**src/rtl/exc_ctrl_pkg.sv**
```systemverilog
// exc_ctrl_pkg: shared CP0 command, exception-info and exception-flag types for the commit controller
package exc_ctrl_pkg;
   typedef enum logic [2:0] {CP0_NONE, CP0_MTC0, CP0_EXC, CP0_BADVA, CP0_ERET, CP0_TLB} cp0_op_t;
   typedef enum logic {S_IDLE, S_WAIT} state_t;
   typedef struct packed {
      logic [31:0] epc;
      logic        cause_bd;
      logic [4:0]  cause_exccode;
      logic [31:0] badvaddr;
   } exc_info_t;
   typedef struct packed {
      logic adel_if, tlbr_if, tlbi_if, ri, ov, sys, bp, adel_d, ades_d, tlbr_d, tlbi_d, tlbmod, is_store;
   } exc_flags_t;
   localparam logic [4:0] EXC_INT = 5'h00, EXC_MOD = 5'h01, EXC_TLBL = 5'h02, EXC_TLBS = 5'h03,
                          EXC_ADEL = 5'h04, EXC_ADES = 5'h05, EXC_SYS = 5'h08, EXC_BP = 5'h09,
                          EXC_RI = 5'h0A, EXC_OV = 5'h0C;
   localparam logic [31:0] VEC_REFILL = 32'h000, VEC_GENERAL = 32'h180, VEC_BEV_OFS = 32'h200;
   // is_store only qualifies the data TLB code, so it is not itself an exception
   function automatic logic any_exc(exc_flags_t f);
      return |f[12:1];
   endfunction
endpackage

```
**src/rtl/exc_ctrl_if.sv**
```systemverilog
// exc_ctrl_if: CP0 register-file write command bus and its read-back status
interface exc_ctrl_if;
   import exc_ctrl_pkg::*;
   logic        wen;
   cp0_op_t     wtype;
   logic [4:0]  waddr;
   logic [2:0]  wsel;
   logic [31:0] wdata;
   exc_info_t   exc_info;
   logic [31:0] status, cause, epc;
   logic        rready;
   modport master (output wen, wtype, waddr, wsel, wdata, exc_info, input status, cause, epc, rready);
   modport slave (input wen, wtype, waddr, wsel, wdata, exc_info, output status, cause, epc, rready);
endinterface

```
**src/rtl/exc_ctrl_prio_enc.sv**
```systemverilog
// exc_prio_enc: picks the highest-priority pending exception and its ExcCode/CP0 command
module exc_prio_enc import exc_ctrl_pkg::*; (
   input  logic       int_pend,
   input  exc_flags_t exc,
   output logic       hit,
   output logic [4:0] exccode,
   output cp0_op_t    wtype,
   output logic       use_pc_badva,
   output logic       refill
);
   logic fetch_tlb, data_ad, data_tlb, mid;
   always_comb begin
      fetch_tlb = exc.tlbr_if | exc.tlbi_if;
      data_ad = exc.adel_d | exc.ades_d;
      data_tlb = exc.tlbr_d | exc.tlbi_d;
      mid = exc.ri | exc.ov | exc.sys | exc.bp;
      hit = int_pend | any_exc(exc);
      exccode = int_pend ? EXC_INT : exc.adel_if ? EXC_ADEL : fetch_tlb ? EXC_TLBL : exc.ri ? EXC_RI :
                exc.ov ? EXC_OV : exc.sys ? EXC_SYS : exc.bp ? EXC_BP : exc.adel_d ? EXC_ADEL :
                exc.ades_d ? EXC_ADES : data_tlb ? (exc.is_store ? EXC_TLBS : EXC_TLBL) :
                exc.tlbmod ? EXC_MOD : EXC_INT;
      wtype = int_pend ? CP0_EXC : exc.adel_if ? CP0_BADVA : fetch_tlb ? CP0_TLB : mid ? CP0_EXC :
              data_ad ? CP0_BADVA : (data_tlb | exc.tlbmod) ? CP0_TLB : CP0_NONE;
      use_pc_badva = !int_pend && (exc.adel_if | fetch_tlb);
      // only a refill (not invalid) that actually wins selection uses the refill vector
      refill = !int_pend && !exc.adel_if && (fetch_tlb ? exc.tlbr_if : !mid && !data_ad && data_tlb && exc.tlbr_d);
   end
endmodule

```
**src/rtl/exc_ctrl.sv**
```systemverilog
// exc_ctrl: MEM-stage exception/interrupt commit controller; sole issuer of CP0 write commands
module exc_ctrl import exc_ctrl_pkg::*; #(
   parameter logic [31:0] RESET_VEC  = 32'hBFC0_0000,
   parameter logic [31:0] KSEG0_BASE = 32'h8000_0000
) (
   input  logic             clk,
   input  logic             rst_n,
   input  logic             m_valid,
   input  logic             m_stall,
   input  logic [31:0]      m_pc,
   input  logic             m_bd,
   input  exc_flags_t       m_exc,
   input  logic [31:0]      m_badvaddr,
   input  logic             m_is_eret,
   input  logic             m_is_mtc0,
   input  logic [4:0]       m_cp0_waddr,
   input  logic [2:0]       m_cp0_wsel,
   input  logic [31:0]      m_cp0_wdata,
   exc_ctrl_if.master       cp0,
   output logic             flush,
   output logic             redirect_valid,
   output logic [31:0]      redirect_pc,
   output logic             stall_req
);
   state_t      state, state_nx;
   logic        int_pend, hit, use_pc_badva, refill, commit, exc_go, eret_go, mtc0_go;
   logic [4:0]  exccode;
   cp0_op_t     exc_wtype;
   logic [31:0] base;
   exc_info_t   info;
   logic        unused;
   assign unused = ^{cp0.status[31:23], cp0.status[21:16], cp0.status[7:2], cp0.cause[31:16], cp0.cause[7:0]};
   // interrupts only look at CP0 once its outputs reflect the last write
   assign int_pend = state == S_IDLE && cp0.rready && |(cp0.cause[15:8] & cp0.status[15:8]) &&
                     cp0.status[0] && !cp0.status[1];
   exc_prio_enc u_prio (
      .int_pend(int_pend), .exc(m_exc), .hit(hit), .exccode(exccode),
      .wtype(exc_wtype), .use_pc_badva(use_pc_badva), .refill(refill)
   );
   always_ff @(posedge clk or negedge rst_n) begin
      if (!rst_n) state <= S_IDLE;
      else state <= state_nx;
   end
   always_comb begin
      state_nx = cp0.wen ? S_WAIT : (state == S_WAIT && cp0.rready) ? S_IDLE : state;
   end
   always_comb begin
      stall_req = rst_n && m_valid && (state == S_WAIT ? (m_is_eret | m_is_mtc0 | any_exc(m_exc)) :
                                       (m_is_eret && !cp0.rready && !any_exc(m_exc)));
      commit = rst_n && m_valid && !m_stall && !stall_req;
      exc_go = commit && hit;
      eret_go = commit && !hit && m_is_eret;
      mtc0_go = commit && !hit && !m_is_eret && m_is_mtc0;
      base = cp0.status[22] ? RESET_VEC + VEC_BEV_OFS : KSEG0_BASE;
      info = '{epc: m_bd ? m_pc - 32'd4 : m_pc, cause_bd: m_bd, cause_exccode: exccode,
               badvaddr: use_pc_badva ? m_pc : m_badvaddr};
      cp0.wen = exc_go | eret_go | mtc0_go;
      cp0.wtype = exc_go ? exc_wtype : eret_go ? CP0_ERET : mtc0_go ? CP0_MTC0 : CP0_NONE;
      cp0.waddr = mtc0_go ? m_cp0_waddr : '0;
      cp0.wsel = mtc0_go ? m_cp0_wsel : '0;
      cp0.wdata = mtc0_go ? m_cp0_wdata : '0;
      cp0.exc_info = exc_go ? info : '0;
      flush = exc_go | eret_go;
      redirect_valid = exc_go | eret_go;
      redirect_pc = exc_go ? base + ((refill && !cp0.status[1]) ? VEC_REFILL : VEC_GENERAL) :
                    eret_go ? cp0.epc : '0;
   end
endmodule

```
**src/flat_wrapper.sv**
```systemverilog
// flat-port wrapper written by rule: the top's interface ports become plain ports
module exc_ctrl_flat import exc_ctrl_pkg::*;
#(
   parameter logic [31:0] RESET_VEC  = 32'hBFC0_0000,
   parameter logic [31:0] KSEG0_BASE = 32'h8000_0000
)
  (clk, rst_n, m_valid, m_stall, m_pc, m_bd, m_exc, m_badvaddr, m_is_eret, m_is_mtc0, m_cp0_waddr, m_cp0_wsel, m_cp0_wdata, flush, redirect_valid, redirect_pc, stall_req, cp0_wen, cp0_wtype, cp0_waddr, cp0_wsel, cp0_wdata, cp0_exc_info, cp0_status, cp0_cause, cp0_epc, cp0_rready);
  exc_ctrl_if cp0_i ();
  input  logic clk;
  input  logic rst_n;
  input  logic m_valid;
  input  logic m_stall;
  input  logic [31:0] m_pc;
  input  logic m_bd;
  input  exc_flags_t m_exc;
  input  logic [31:0] m_badvaddr;
  input  logic m_is_eret;
  input  logic m_is_mtc0;
  input  logic [4:0] m_cp0_waddr;
  input  logic [2:0] m_cp0_wsel;
  input  logic [31:0] m_cp0_wdata;
  output logic flush;
  output logic redirect_valid;
  output logic [31:0] redirect_pc;
  output logic stall_req;
  output wire logic [$bits(cp0_i.wen)-1:0] cp0_wen;
  output wire logic [$bits(cp0_i.wtype)-1:0] cp0_wtype;
  output wire logic [$bits(cp0_i.waddr)-1:0] cp0_waddr;
  output wire logic [$bits(cp0_i.wsel)-1:0] cp0_wsel;
  output wire logic [$bits(cp0_i.wdata)-1:0] cp0_wdata;
  output wire logic [$bits(cp0_i.exc_info)-1:0] cp0_exc_info;
  input wire logic [$bits(cp0_i.status)-1:0] cp0_status;
  input wire logic [$bits(cp0_i.cause)-1:0] cp0_cause;
  input wire logic [$bits(cp0_i.epc)-1:0] cp0_epc;
  input wire logic [$bits(cp0_i.rready)-1:0] cp0_rready;
  assign cp0_wen = cp0_i.wen;
  assign cp0_wtype = cp0_i.wtype;
  assign cp0_waddr = cp0_i.waddr;
  assign cp0_wsel = cp0_i.wsel;
  assign cp0_wdata = cp0_i.wdata;
  assign cp0_exc_info = cp0_i.exc_info;
  assign cp0_i.status = cp0_status;
  assign cp0_i.cause = cp0_cause;
  assign cp0_i.epc = cp0_epc;
  assign cp0_i.rready = cp0_rready;
  exc_ctrl #(.RESET_VEC(RESET_VEC), .KSEG0_BASE(KSEG0_BASE)) u_core (.clk(clk), .rst_n(rst_n), .m_valid(m_valid), .m_stall(m_stall), .m_pc(m_pc), .m_bd(m_bd), .m_exc(m_exc), .m_badvaddr(m_badvaddr), .m_is_eret(m_is_eret), .m_is_mtc0(m_is_mtc0), .m_cp0_waddr(m_cp0_waddr), .m_cp0_wsel(m_cp0_wsel), .m_cp0_wdata(m_cp0_wdata), .cp0(cp0_i), .flush(flush), .redirect_valid(redirect_valid), .redirect_pc(redirect_pc), .stall_req(stall_req));
endmodule
```
**config.mk**
```make
export PLATFORM = ihp-sg13g2
export DESIGN_NAME = exc_ctrl_flat
export DESIGN_NICKNAME = d
export VERILOG_FILES = /design/src/rtl/exc_ctrl_pkg.sv /design/src/rtl/exc_ctrl_if.sv /design/src/rtl/exc_ctrl_prio_enc.sv /design/src/rtl/exc_ctrl.sv /design/src/flat_wrapper.sv
export SDC_FILE = /design/constraint.sdc
export NUM_CORES = 1
export LEC_CHECK = 0
export BUFFER_PORTS_ARGS = -buffer_cell sg13g2_buf_4
export CAP_MARGIN = 40
export CORE_UTILIZATION = 35
export CTS_CLUSTER_DIAMETER = 60
export DETAILED_ROUTE_END_ITERATION = 10
export GPL_ROUTABILITY_DRIVEN = 1
export PLACE_DENSITY = 0.89
export RECOVER_POWER = 25
export SETUP_SLACK_MARGIN = 0.2
export SLEW_MARGIN = 20
export SYNTH_ARGS = -nofsm -noshare
export SYNTH_HDL_FRONTEND = slang
export SYNTH_HIERARCHICAL = 1
export SYNTH_SLANG_ARGS = --single-unit
```
**constraint.sdc**
```tcl
create_clock -name clk -period 1.8 [get_ports clk]
set_input_delay 0.18 -clock clk [delete_from_list [all_inputs] [get_ports clk]]
set_output_delay 0.18 -clock clk [all_outputs]
set_load 0.02 [all_outputs]
```
* Word-level counts from Yosys, hierarchy flattened
Cells that the tools add are included.
** Word-level totals
- Input bits :: 221
- Word-level logic and storage cells :: 90
- ROM bits :: 0
- Bits in latches :: 0
- Memories kept :: 0
- Output and inout bits :: 149
- Bits in writable memories :: 0
- Register bits :: 1
** Operators by class
- Multiply operators :: 0
- Reduce and logical (&&, ||, !) cells :: 37
- Shift-type cells :: 0
- Multiplexer cells :: 35
- Add/sub/neg operators :: 2
- Div/mod/pow operators :: 0
- $lt $le $gt $ge :: 0
- Equal/unequal tests :: 0
- Bitwise logic cells :: 15
** Operators with widths (number)
- 32-bit 2-to-1 mux :: 5
- 70-bit 2-to-1 mux :: 1
- 3-bit 2-to-1 mux :: 11
- 32-bit adder :: 1
- 32-bit by 3-bit subtractor with 32-bit output (second input constant) :: 1
- 30-bit 2-to-1 mux :: 1
- 4-bit 2-to-1 mux :: 7
- 1-bit logical AND :: 23
- 1-bit bitwise OR :: 13
- 12-bit OR reduction :: 1
- 1-bit zero test :: 11
- 9-bit 2-to-1 mux :: 1
- 8-bit AND :: 1
- 8-bit OR reduction :: 1
- 1-bit 2-to-1 mux :: 7
- 5-bit 2-to-1 mux :: 1
- 2-bit 2-to-1 mux :: 1
- 2-bit nonzero test :: 1
- 1-bit NOT :: 1

* Longest topological paths before layout
Gate-level depths: netlist of the first run.
- Word-level depth :: 13
- Mapped depth :: 14
- Depth with buffers taken out :: 10

* Cells and area by module
The synthesis of the first run kept the hierarchy.
** Modules (own cells, without submodules)
- exc_ctrl :: area an instance 3826.4 µm², times used 1, sequential area each 49.0 µm², cells an instance 385
- exc_prio_enc :: area an instance 368.3 µm², times used 1, sequential area each 0.0 µm², cells an instance 40

* Worst setup path after synthesis of the first run
Ideal clock, no wire load.
- Kind :: input -> output
- Start :: input cp0_status[14]
- End :: output cp0_wdata[21]
- Required time :: 1620 ps
- Path slack :: 39 ps
- Buffers on the path :: 4
- Arrival :: 1581 ps
- Stages :: 14
- Path through :: a22oi_1 > and4_1 > nor4_1 > or2_1 > nor3_1 > nand2_1 > buf_1 > nor2_1 > and2_1 > and2_1 > buf_8 > buf_16 > buf_16 > and2_1
** On the way
- Longest elaborated chain between the ends :: 11
** Ends and longest elaborated chain
- start: declaration :: RTL line flat_wrapper.sv:32 : input wire logic [$bits(cp0_i.status)-1:0] cp0_status;
- 8-bit AND :: RTL line exc_ctrl.sv:34 : assign int_pend = state == S_IDLE && cp0.rready && |(cp0.cause[15:8] & cp0.status[15:8]) &&
- 8-bit OR reduction :: RTL line exc_ctrl.sv:34
- 1-bit logical AND (2 in a row) :: RTL line exc_ctrl.sv:34
- 1-bit logical AND :: RTL line exc_ctrl.sv:35 : cp0.status[0] && !cp0.status[1];
- net u_core.int_pend :: RTL line exc_ctrl.sv:26 : logic int_pend, hit, use_pc_badva, refill, commit, exc_go, eret_go, mtc0_go;
- 1-bit bitwise OR :: RTL line exc_ctrl_prio_enc.sv:17 : hit = int_pend | any_exc(exc);
- net u_core.hit :: RTL line exc_ctrl.sv:26
- 1-bit zero test :: RTL line exc_ctrl.sv:53 : mtc0_go = commit && !hit && !m_is_eret && m_is_mtc0;
- 1-bit logical AND (3 in a row) :: RTL line exc_ctrl.sv:53
- 32-bit 2-to-1 mux :: RTL line exc_ctrl.sv:61 : cp0.wdata = mtc0_go ? m_cp0_wdata : '0;
- end: declaration :: RTL line flat_wrapper.sv:30 : output wire logic [$bits(cp0_i.wdata)-1:0] cp0_wdata;
The timed path passes the listed nets, and every way through them passes these cells.

* Worst setup path in the final report of the first run
- Start :: input cp0_cause[11]
- End :: output redirect_pc[3]
** On the way
- Longest elaborated chain between the ends :: 11
- Elaborated cells on any way between the ends :: 12
- Classes of those cells :: mux: 2; bitwise: 2; reduce/logical: 8
** Ends and longest elaborated chain
- start: declaration :: RTL line flat_wrapper.sv:33 : input wire logic [$bits(cp0_i.cause)-1:0] cp0_cause;
- 8-bit AND * :: RTL line exc_ctrl.sv:34
- 8-bit OR reduction * :: RTL line exc_ctrl.sv:34
- 1-bit logical AND * (2 in a row) :: RTL line exc_ctrl.sv:34
- 1-bit logical AND * :: RTL line exc_ctrl.sv:35
- net u_core.int_pend :: RTL line exc_ctrl.sv:26
- 1-bit bitwise OR * :: RTL line exc_ctrl_prio_enc.sv:17
- net u_core.hit :: RTL line exc_ctrl.sv:26
- 1-bit zero test :: RTL line exc_ctrl.sv:52 : eret_go = commit && !hit && m_is_eret;
- 1-bit logical AND (2 in a row) :: RTL line exc_ctrl.sv:52
- 32-bit 2-to-1 mux :: RTL line exc_ctrl.sv:66 : eret_go ? cp0.epc : '0;
- 32-bit 2-to-1 mux * :: RTL line exc_ctrl.sv:65 : redirect_pc = exc_go ? base + ((refill && !cp0.status[1]) ? VEC_REFILL : VEC_GENERAL) :
- end: declaration :: RTL line flat_wrapper.sv:24 : output logic [31:0] redirect_pc;
The timed path passes the listed nets; every way through them passes the cells marked *.

==> results.cfg, run 1 <==
[pwr]
p_comb_uw = 581
seqPwrFrac_pct = 5.5
p_comb_share_pct = 94.5
p_sw_share_pct = 41.0
p_per_area_mw_per_mm2 = 59.2
switchingPower_uw = 252
ir_worst_vdd_mv = 0.704
seq_power_uw = 34.1
power_leader = combinational cells
leakage_uw = 0.250
finalPower_uw = 615
p_int_uw = 362

[routing]
antenna_left = 0
drc = 0
vias_per_cell = 6.35
wl_per_cell_um = 37.7
drt-pass1-iter-count = 5
drt_iter0_drc = 543
vias = 4969
wl_um = 29600

[sta]
worst_pin_slew_ps = 390
setup_ws_ps = -80.1
setup_viol = 58
slew_headroom_pct = 84.5
rsz0062_at_grt = yes
drv_fanout = 0
hold_viol_final = 0
finalCritPeriodShare_pct = 104
max_freq_mhz = 532
clock_skew_ps = 0
maxSlewViolCount = 0
tns_ps = -1730
fin_crit_ps = 1880

[logic_synthesis]
netlist.top_cell.by_area = and2_1
syn_inst = 425
yosysSeqAreaShare_pct = 1.17
syn_avg_cell_area_um2 = 9.87
synth-seq-cells = 1
syn-num-nets = 646
synth.area.top_cells = and2_1, a21oi_1, nor2_1
synth_ff_type = dfrbpq_1
yosys.area.top_type_share_pct = 15.8
ys_types = 34
syn_area_mm2 = 0.00419
yosys_warnings = 5

[layout]
regMostFlops = u_core/state
utilization_pct = 90.1
diodes = 0
final_common_cell = buf_4
layout.nets = 1006
reg.largest.list = u_core/state (1)
drive_above_1_share_pct = 56.6
layout_common_cells = buf_4, buf_8, nor2_1
area_growth_pct = 148
num-fill-cells = 324
largest_reg_flops = 1
fin_area_mm2 = 0.0104

[run_status]
status = finished, violations left
violations = negative setup slack

[floorplan]
dieHeight_um = 144
initial_core_util_pct = 36.4
die_w_um = 144
dieArea_mm2 = 0.0209
io-pin-count = 370
n_tap_cell = 0
placeableCoreArea_mm2 = 0.0115
rows = 28

[setup_path]
crit_chain = buf_16, a22oi_1, and4_1, nor4_2, or2_1, nor3_2, nand2_2, buf_1, buf_2, nor2_2, and2_2, buf_8, and2_1, buf_8
crit_path_start_kind = input pin
cp_common_cell = buf_8
cp.arrival_ps = 1700
path_class = in -> out
required_ps = 1620
cp_top_family = simple AND/OR/NAND/NOR gates
cp_num_buf_inv = 5
crit_fanout = 6
cpPeakStageDelay_ps = 200
end_kind = primary output
cpMaxStageDelayCell = and4_1

[global_route]
grt_start_max_net_pins = 9
first_global_vias = 4297
overflow = 0
antenna_found_initial = 0
grt_pass1_wl_um = 36500
grtUsageTotal_pct = 15.8

[placed_design]
routabilityCongestion = 0.626
place_ws_ps = -70.6
dpl.hpwl_um = 21600
port_buffers = 323
post_dp_cell_area_mm2 = 0.00887

[clock_tree]
worstSkewPairLatency_ps = 0
clkTransAtPathRegs_ps = 0
holdBufCountCts = 0

[flow_run]
drv_cap = 0

[worst_hold_path]
hp-class = reg -> reg
[cell families (layout without fill, tap and decap cells)]
| kind of cell | count (synthesis) | after routing | synth area share (%) |
|---|---|---|---|
| AND/OR/NAND/NOR | 275 | 275 | 60.7 |
| AO/OA/AOI/OAI | 81 | 81 | 17.9 |
| buffers and inverters | 48 | 406 | 13.5 |
| XOR/XNOR | 19 | 19 | 6.57 |
| other | 1 | 1 | 0.173 |
| flip-flops | 1 | 1 | 1.17 |
[tightest hold or removal path: cells and delay by family (launching register included)]
kind / cells / cell delay [ps]
simple gates: 1 / 60
compound gates: 1 / 50
flops: 1 / 200
[synth_stat cells (6+ instances only)]
cell type,number
nor2_1,77
and2_1,73
a21oi_1,63
nor2b_1,34
buf_1,18
nand2_1,14
xor2_1,13
nand4_1,12
buf_4,11
o21ai_1,11
nand2b_1,10
or4_1,9
inv_1,8
nor3_1,8
nand3_1,7
nor4_1,7
nor4_2,6
xnor2_1,6
[final timing paths]
kind,from,slack (ps),end,cells after the start
max in group asynchronous,rst_n,1400,u_core/state,1
max,cp0_cause[11],-80,redirect_pc[3],14
min in group asynchronous,rst_n,380,u_core/state,1
min,u_core/state,360,u_core/state,2
min reg2reg,u_core/state,360,u_core/state,2
max reg2reg,u_core/state,530,u_core/state,9
[metrics by stage]
stage / cells / hold slack, ps
floorplan: 425 / 277
global placement: 759 / 309
detailed placement: 759 / 326
CTS: 774 / 325
global route: 783 / 389
finish: 783 / 360
[repair_timing]
item / 4_1_cts / 5_1_grt
resized for setup: 78 / 115
setup endpoints to repair: 138 / 146
setup buffers: 15 / 9
pin swaps: 34 / 44
[layer usage]
layer | GRT usage, % | routed length [um] | up-vias
Metal1 | - | - | 2143
Metal3 | 20.7 | 10300 | 389
Metal5 | 0 | 11 | -
Metal2 | 44.9 | 16300 | 2435
Metal4 | 0.745 | 2910 | 2
[final cells by class]
cell class	instances	area, um2	share of cell area, %
multi-input cells	375	3810	36.7
flip-flops and latches	1	49.0	0.472
inverters	8	43.5	0.419
tie cells	1	7.26	0.0699
repair buffers	398	6480	62.4
[power groups by stage]
stage / clock network [uW] / registers [uW] / logic [uW]
after floorplan: 0 / 33.4 / 182
after global placement: 0 / 33.5 / 501
after detailed placement: 0 / 33.7 / 515
after CTS: 0 / 33.7 / 524
after global routing: 0 / 34.3 / 611
No activity file was read; power rests on OpenSTA's default activity.
==> inputs of run 2 (changes only) <==
CORE_MARGIN = 18   (was default)
==> run 2 against run 1 <==
The flow now stops in global routing. Synthesized area stayed put. Synthesized cell count stayed put.
==> results.cfg, run 2 <==
[floorplan]
rows = 28
dieHeight_um = 145
initial_core_util_pct = 36.4
io-pin-count = 370
die_w_um = 145

[logic_synthesis]
synth-seq-cells = 1
syn_inst = 425
yosys.area.top_type_share_pct = 15.8
synth_ff_type = dfrbpq_1
netlist.top_cell.by_area = and2_1
syn_area_mm2 = 0.00419
ys_types = 34
syn_avg_cell_area_um2 = 9.87
syn-num-nets = 646
yosysSeqAreaShare_pct = 1.17
yosys-top-cells-count = nor2_1, and2_1, a21oi_1, nor2b_1, buf_1
synth.area.top_cells = and2_1, a21oi_1, nor2_1
yosys_warnings = 5
synth.most_common_cell = nor2_1

[run_status]
status = did not finish
stop_stage = global routing
tool.error = [ERROR DPL-0033] detailed placement checks failed during check placement.

[placed_design]
dp_cells = 766
routabilityCongestion = 0.630
dpl.hpwl_um = 21400
port_buffers = 323

[sta]
worstEpCategory = primary output
crit_endpoint = redirect_pc[7]

[global_route]
antenna_found_initial = 0
grt_start_max_net_pins = 9
[run 2: cell families after synthesis]
| logic type | count (synthesis) | synth area share [%] |
|---|---|---|
| other cells | 1 | 0.173 |
| buf+inv | 48 | 13.5 |
| xor+xnor | 19 | 6.57 |
| simple gates | 275 | 60.7 |
| flops | 1 | 1.17 |
| compound gates | 81 | 17.9 |
[run 2: repair_timing]
action,in CTS
gates resized for setup,142
endpoints found under the setup margin,119
setup buffers,26
hold buffers,0
pin swaps,39
[run 2: metrics by stage]
| step | setup slack, ps | hold slack [ps] | area [um2] |
|---|---|---|---|
| 4_1_cts | 64.1 | 325 | 10100 |
| 3_5_place_dp | -25.0 | 325 | 8890 |
| 3_3_place_gp | 18.1 | 313 | 8890 |
| 2_1_floorplan | 178 | 277 | 4250 |
==> inputs of run 3 (changes only) <==
CTS_CLUSTER_DIAMETER = default   (was 60)
PLACE_DENSITY = default   (was 0.89)
PLACE_DENSITY_LB_ADDON = 0.15   (was default)
SETUP_SLACK_MARGIN = default   (was 0.2)
==> run 3 against run 2 <==
The flow now finishes without violations.
==> results.cfg, run 3 (synthesized netlist as in run 1, its figures left out) <==
[layout]
diodes = 0
drive_above_1_share_pct = 47.4
regMostFlops = u_core/state
largest_reg_flops = 1
num-fill-cells = 517
layout.nets = 993
layout_common_cells = buf_4, nor2_1, and2_1
fin_cells = 770
multi_input_area_mm2 = 0.00361
seq_area_um2 = 49.0
area_growth_pct = 118
reg.largest.list = u_core/state (1)
final_common_cell = buf_4

[setup_path]
cp_top_family = simple AND/OR/NAND/NOR gates
crit_fanout = 8
cpMaxStageDelayCell = and2_2
end_kind = primary output
crit_path_start_kind = input pin
crit_chain = buf_8, a22oi_1, and4_1, nor4_2, or2_1, nor3_2, nand2_2, nor2_2, and2_1, and2_2, buf_1, buf_1, and2_1, buf_8
cp_num_buf_inv = 4
required_ps = 1620
cp.arrival_ps = 1600
cpPeakStageDelay_ps = 200
path_class = in -> out

[placed_design]
routabilityCongestion = 0.649
dp_cells = 765
dpl.hpwl_um = 21100
port_buffers = 323

[global_route]
grt_pass1_wl_um = 33400
grtUsageTotal_pct = 14.2
grt_start_max_net_pins = 9
first_global_vias = 4265
antenna_found_initial = 0
overflow = 0

[sta]
setup_viol = 0
tns_ps = 0
fin_crit_ps = 1780
drv_fanout = 0
finalCritPeriodShare_pct = 98.9
slew_headroom_pct = 81.1
worst_pin_slew_ps = 474
hold_viol_final = 0
maxSlewViolCount = 0
max_freq_mhz = 562
rsz0062_at_grt = yes
clock_skew_ps = 0

[floorplan]
initial_core_util_pct = 36.4
die_w_um = 145
rows = 28
placeableCoreArea_mm2 = 0.0115
dieHeight_um = 145
dieArea_mm2 = 0.0212
n_tap_cell = 0
io-pin-count = 370

[pwr]
ir_worst_vdd_mv = 0.770
p_sw_share_pct = 38.4
switchingPower_uw = 214
p_comb_share_pct = 93.9
p_comb_uw = 523
power_leader = combinational cells
leakage_uw = 0.261
p_per_area_mw_per_mm2 = 60.8
p_int_uw = 343
seq_power_uw = 34.0
seqPwrFrac_pct = 6.1

[routing]
wl_um = 23600
drt_iter0_drc = 317
vias = 4227
drt-pass1-iter-count = 4
wl_per_cell_um = 30.7
drc = 0
antenna_left = 0
vias_per_cell = 5.49

[clock_tree]
clkTransAtPathRegs_ps = 0
worstSkewPairLatency_ps = 0

[run_status]
status = finished clean

[flow_run]
drv_cap = 0

[worst_hold_path]
hp-class = reg -> reg
## run 3: layout make-up
class,count,share of cell area [%]
Inverter,8,0.475
Multi-Input combinational cell,375,39.4
Sequential cell,1,0.535
Tie cell,1,0.0792
Timing Repair Buffer,385,59.5
## run 3: routing by layer
layer | vias up | track usage, % | routed length (um)
Metal1 | 2111 | - | -
Metal2 | 1989 | 38.5 | 13700
Metal3 | 125 | 19.9 | 9020
Metal4 | 2 | 0.828 | 870
Metal5 | - | 0 | 49
## run 3: metrics by stage
step	hold slack (ps)	setup slack [ps]	total power, uW	utilization [%]	cell area (um2)
2_1_floorplan	277	39.5	214	-	4190
3_3_place_gp	323	-36.7	532	76.6	8830
3_5_place_dp	327	-75.3	547	76.6	8840
4_1_cts	329	10.8	549	76.7	8850
5_1_grt	348	-61.7	594	79.5	9160
6_report	335	19.1	557	79.5	9160
## run 3: power groups by stage
stage / Sequential [uW] / Clock [uW] / Combinational (uW)
2_1_floorplan: 33.4 / 0 / 181
3_3_place_gp: 33.9 / 0 / 498
3_5_place_dp: 34.0 / 0 / 513
4_1_cts: 34.0 / 0 / 515
5_1_grt: 34.2 / 0 / 560
## run 3: path summary, 6_finish.rpt
path / start / endpoint / slack [ps] / depth (start not counted)
max in group asynchronous: rst_n / u_core/state / 1300 / 1
setup reg to reg: u_core/state / u_core/state / 730 / 8
hold / removal: u_core/state / u_core/state / 330 / 2
setup / recovery: cp0_status[14] / cp0_wdata[11] / 20 / 14
min in group asynchronous: rst_n / u_core/state / 480 / 1
hold reg to reg: u_core/state / u_core/state / 330 / 2
## run 3: repair_timing
| action | CTS | global route |
|---|---|---|
| gates resized for setup | 5 | 40 |
| setup endpoints to repair | 36 | 120 |
| pin swaps | 0 | 9 |
| setup buffers | 0 | 5 |
| hold buffers | 0 | 0 |
| endpoints found under the hold margin | 0 | 0 |
## run 3: worst min-delay path, stage by stage, from the launching register on
cell      delay (ps)
dfrbpq_1         200
nand2_1           50
o21ai_1           40
==> inputs of run 4 (changes only) <==
CORE_UTILIZATION = 38   (was 35)
clock period = 2.3 ns   (was 1.8 ns; I/O delays follow)
==> run 4 against run 3 <==
Global-route usage about the same. Sequential cell count stayed put. Critical endpoint is now cp0_wdata[17]. Total power down 26%. Die area is 6.0% lower. Via count down 3.0%. Design area is 7.6% lower. Final cell count down 2.3%.
==> results.cfg, run 4 (synthesized netlist as in run 1, its figures left out) <==
[clock_tree]
holdBufCountCts = 0
clkTransAtPathRegs_ps = 0
worstSkewPairLatency_ps = 0

[floorplan]
placeableCoreArea_mm2 = 0.0107
io-pin-count = 370
dieHeight_um = 141
n_tap_cell = 0
initial_core_util_pct = 39.3
rows = 27
dieArea_mm2 = 0.0199
die_w_um = 141

[sta]
fin_crit_ps = 2090
drv_fanout = 0
tns_ps = 0
worst_pin_slew_ps = 320
hold_viol_final = 0
max_freq_mhz = 479
maxSlewViolCount = 0
clock_skew_ps = 0
rsz0062_at_grt = no
setup_viol = 0
finalCritPeriodShare_pct = 90.8
slew_headroom_pct = 87.2

[worst_hold_path]
worst_hold_path.num_cells = 2
hp-class = reg -> reg
hp-start = u_core/state
worstHoldEndpoint = u_core/state

[pwr]
p_sw_share_pct = 39.0
seq_power_uw = 26.5
switchingPower_uw = 161
power_leader = combinational cells
ir_worst_vdd_mv = 0.549
p_comb_share_pct = 93.6
p_comb_uw = 387
p_int_uw = 252
seqPwrFrac_pct = 6.4
leakage_uw = 0.230
p_per_area_mw_per_mm2 = 48.9

[setup_path]
path_class = in -> out
required_ps = 2070
r2r_cells = 8
crit_fanout = 8
reg2reg_from = u_core/state
r2r_end = u_core/state
end_kind = primary output
cp.arrival_ps = 1860
crit_path_start_kind = input pin
rrSetupSlack_ps = 1050

[placed_design]
port_buffers = 323
post_dp_cell_area_mm2 = 0.00867
dpl.hpwl_um = 20200
routabilityCongestion = 0.756

[routing]
antenna_left = 0
vias = 4101
vias_per_cell = 5.45
drt-pass1-iter-count = 4
wl_um = 21900
wl_per_cell_um = 29.1
drc = 0
drt_iter0_drc = 246

[layout]
diodes = 0
largest_reg_flops = 1
reg.largest.list = u_core/state (1)
final_common_cell = buf_4
layout_common_cells = buf_4, nor2_1, and2_1
layout.nets = 975
area_growth_pct = 102
drive_above_1_share_pct = 40.7
fin_area_mm2 = 0.00847
regMostFlops = u_core/state

[global_route]
grt_start_max_net_pins = 9
overflow = 0
first_global_vias = 3993
grtUsageTotal_pct = 14.2
grt_pass1_wl_um = 31100
antenna_found_initial = 0

[run_status]
status = finished clean

[flow_run]
drv_cap = 0
run 4: worst max-delay path by stage:
stage,from,endpoint,slack (ps)
final,cp0_status[11],cp0_wdata[17],210
after detailed placement,cp0_status[11],cp0_wdata[17],50
after global routing,cp0_status[11],cp0_wdata[11],50
after floorplan,cp0_status[14],cp0_wdata[21],440
after global placement,cp0_status[14],cp0_wdata[19],150
after CTS,cp0_status[11],cp0_wdata[17],40
run 4: per-layer routing:
| layer | part of all wire, % | GRT usage, % | wire length (um) |
|---|---|---|---|
| Metal2 | 56 | 38.1 | 12200 |
| Metal5 | 0 | 0 | 0 |
| Metal4 | 3.8 | 1.15 | 827 |
| Metal3 | 41 | 20.0 | 8910 |
run 4: final cells by class:
type,count,area (um2)
timing repair buffer,367,4800
tie,1,7.26
multi-input combinational,375,3570
fill,502,2210
sequential,1,49.0
inverter,8,43.5
run 4: power by group through the flow:
stage | registers (uW) | clock network, uW | logic, uW
5_1_grt | 26.5 | 0 | 414
4_1_cts | 26.5 | 0 | 393
3_5_place_dp | 26.5 | 0 | 392
3_3_place_gp | 26.4 | 0 | 382
2_1_floorplan | 26.2 | 0 | 142
run 4: per-stage QoR:
| step | power, uW | hold slack, ps | util, % | cells | setup slack, ps |
|---|---|---|---|---|---|
| global placement | 408 | 315 | 81.2 | 750 | 148 |
| detailed placement | 418 | 337 | 81.2 | 750 | 46.6 |
| floorplan | 168 | 291 | - | 425 | 439 |
| CTS | 420 | 340 | 81.2 | 750 | 40.0 |
| global route | 441 | 366 | 79.3 | 752 | 48.3 |
| finish | 414 | 343 | 79.3 | 752 | 212 |
run 4: repair_timing:
item,CTS,global route
endpoints found under the setup margin,0,20
setup buffers,0,2
gates resized for setup,0,5
run 4: worst max-delay path: stages:
cell	delay, ps
buf_4	60
a22oi_1	90
and4_1	170
nor4_1	60
or2_1	160
nor3_2	120
nand2_2	110
nor2_1	90
and2_1	130
and2_2	160
buf_2	130
buf_2	130
and2_1	110
buf_4	100
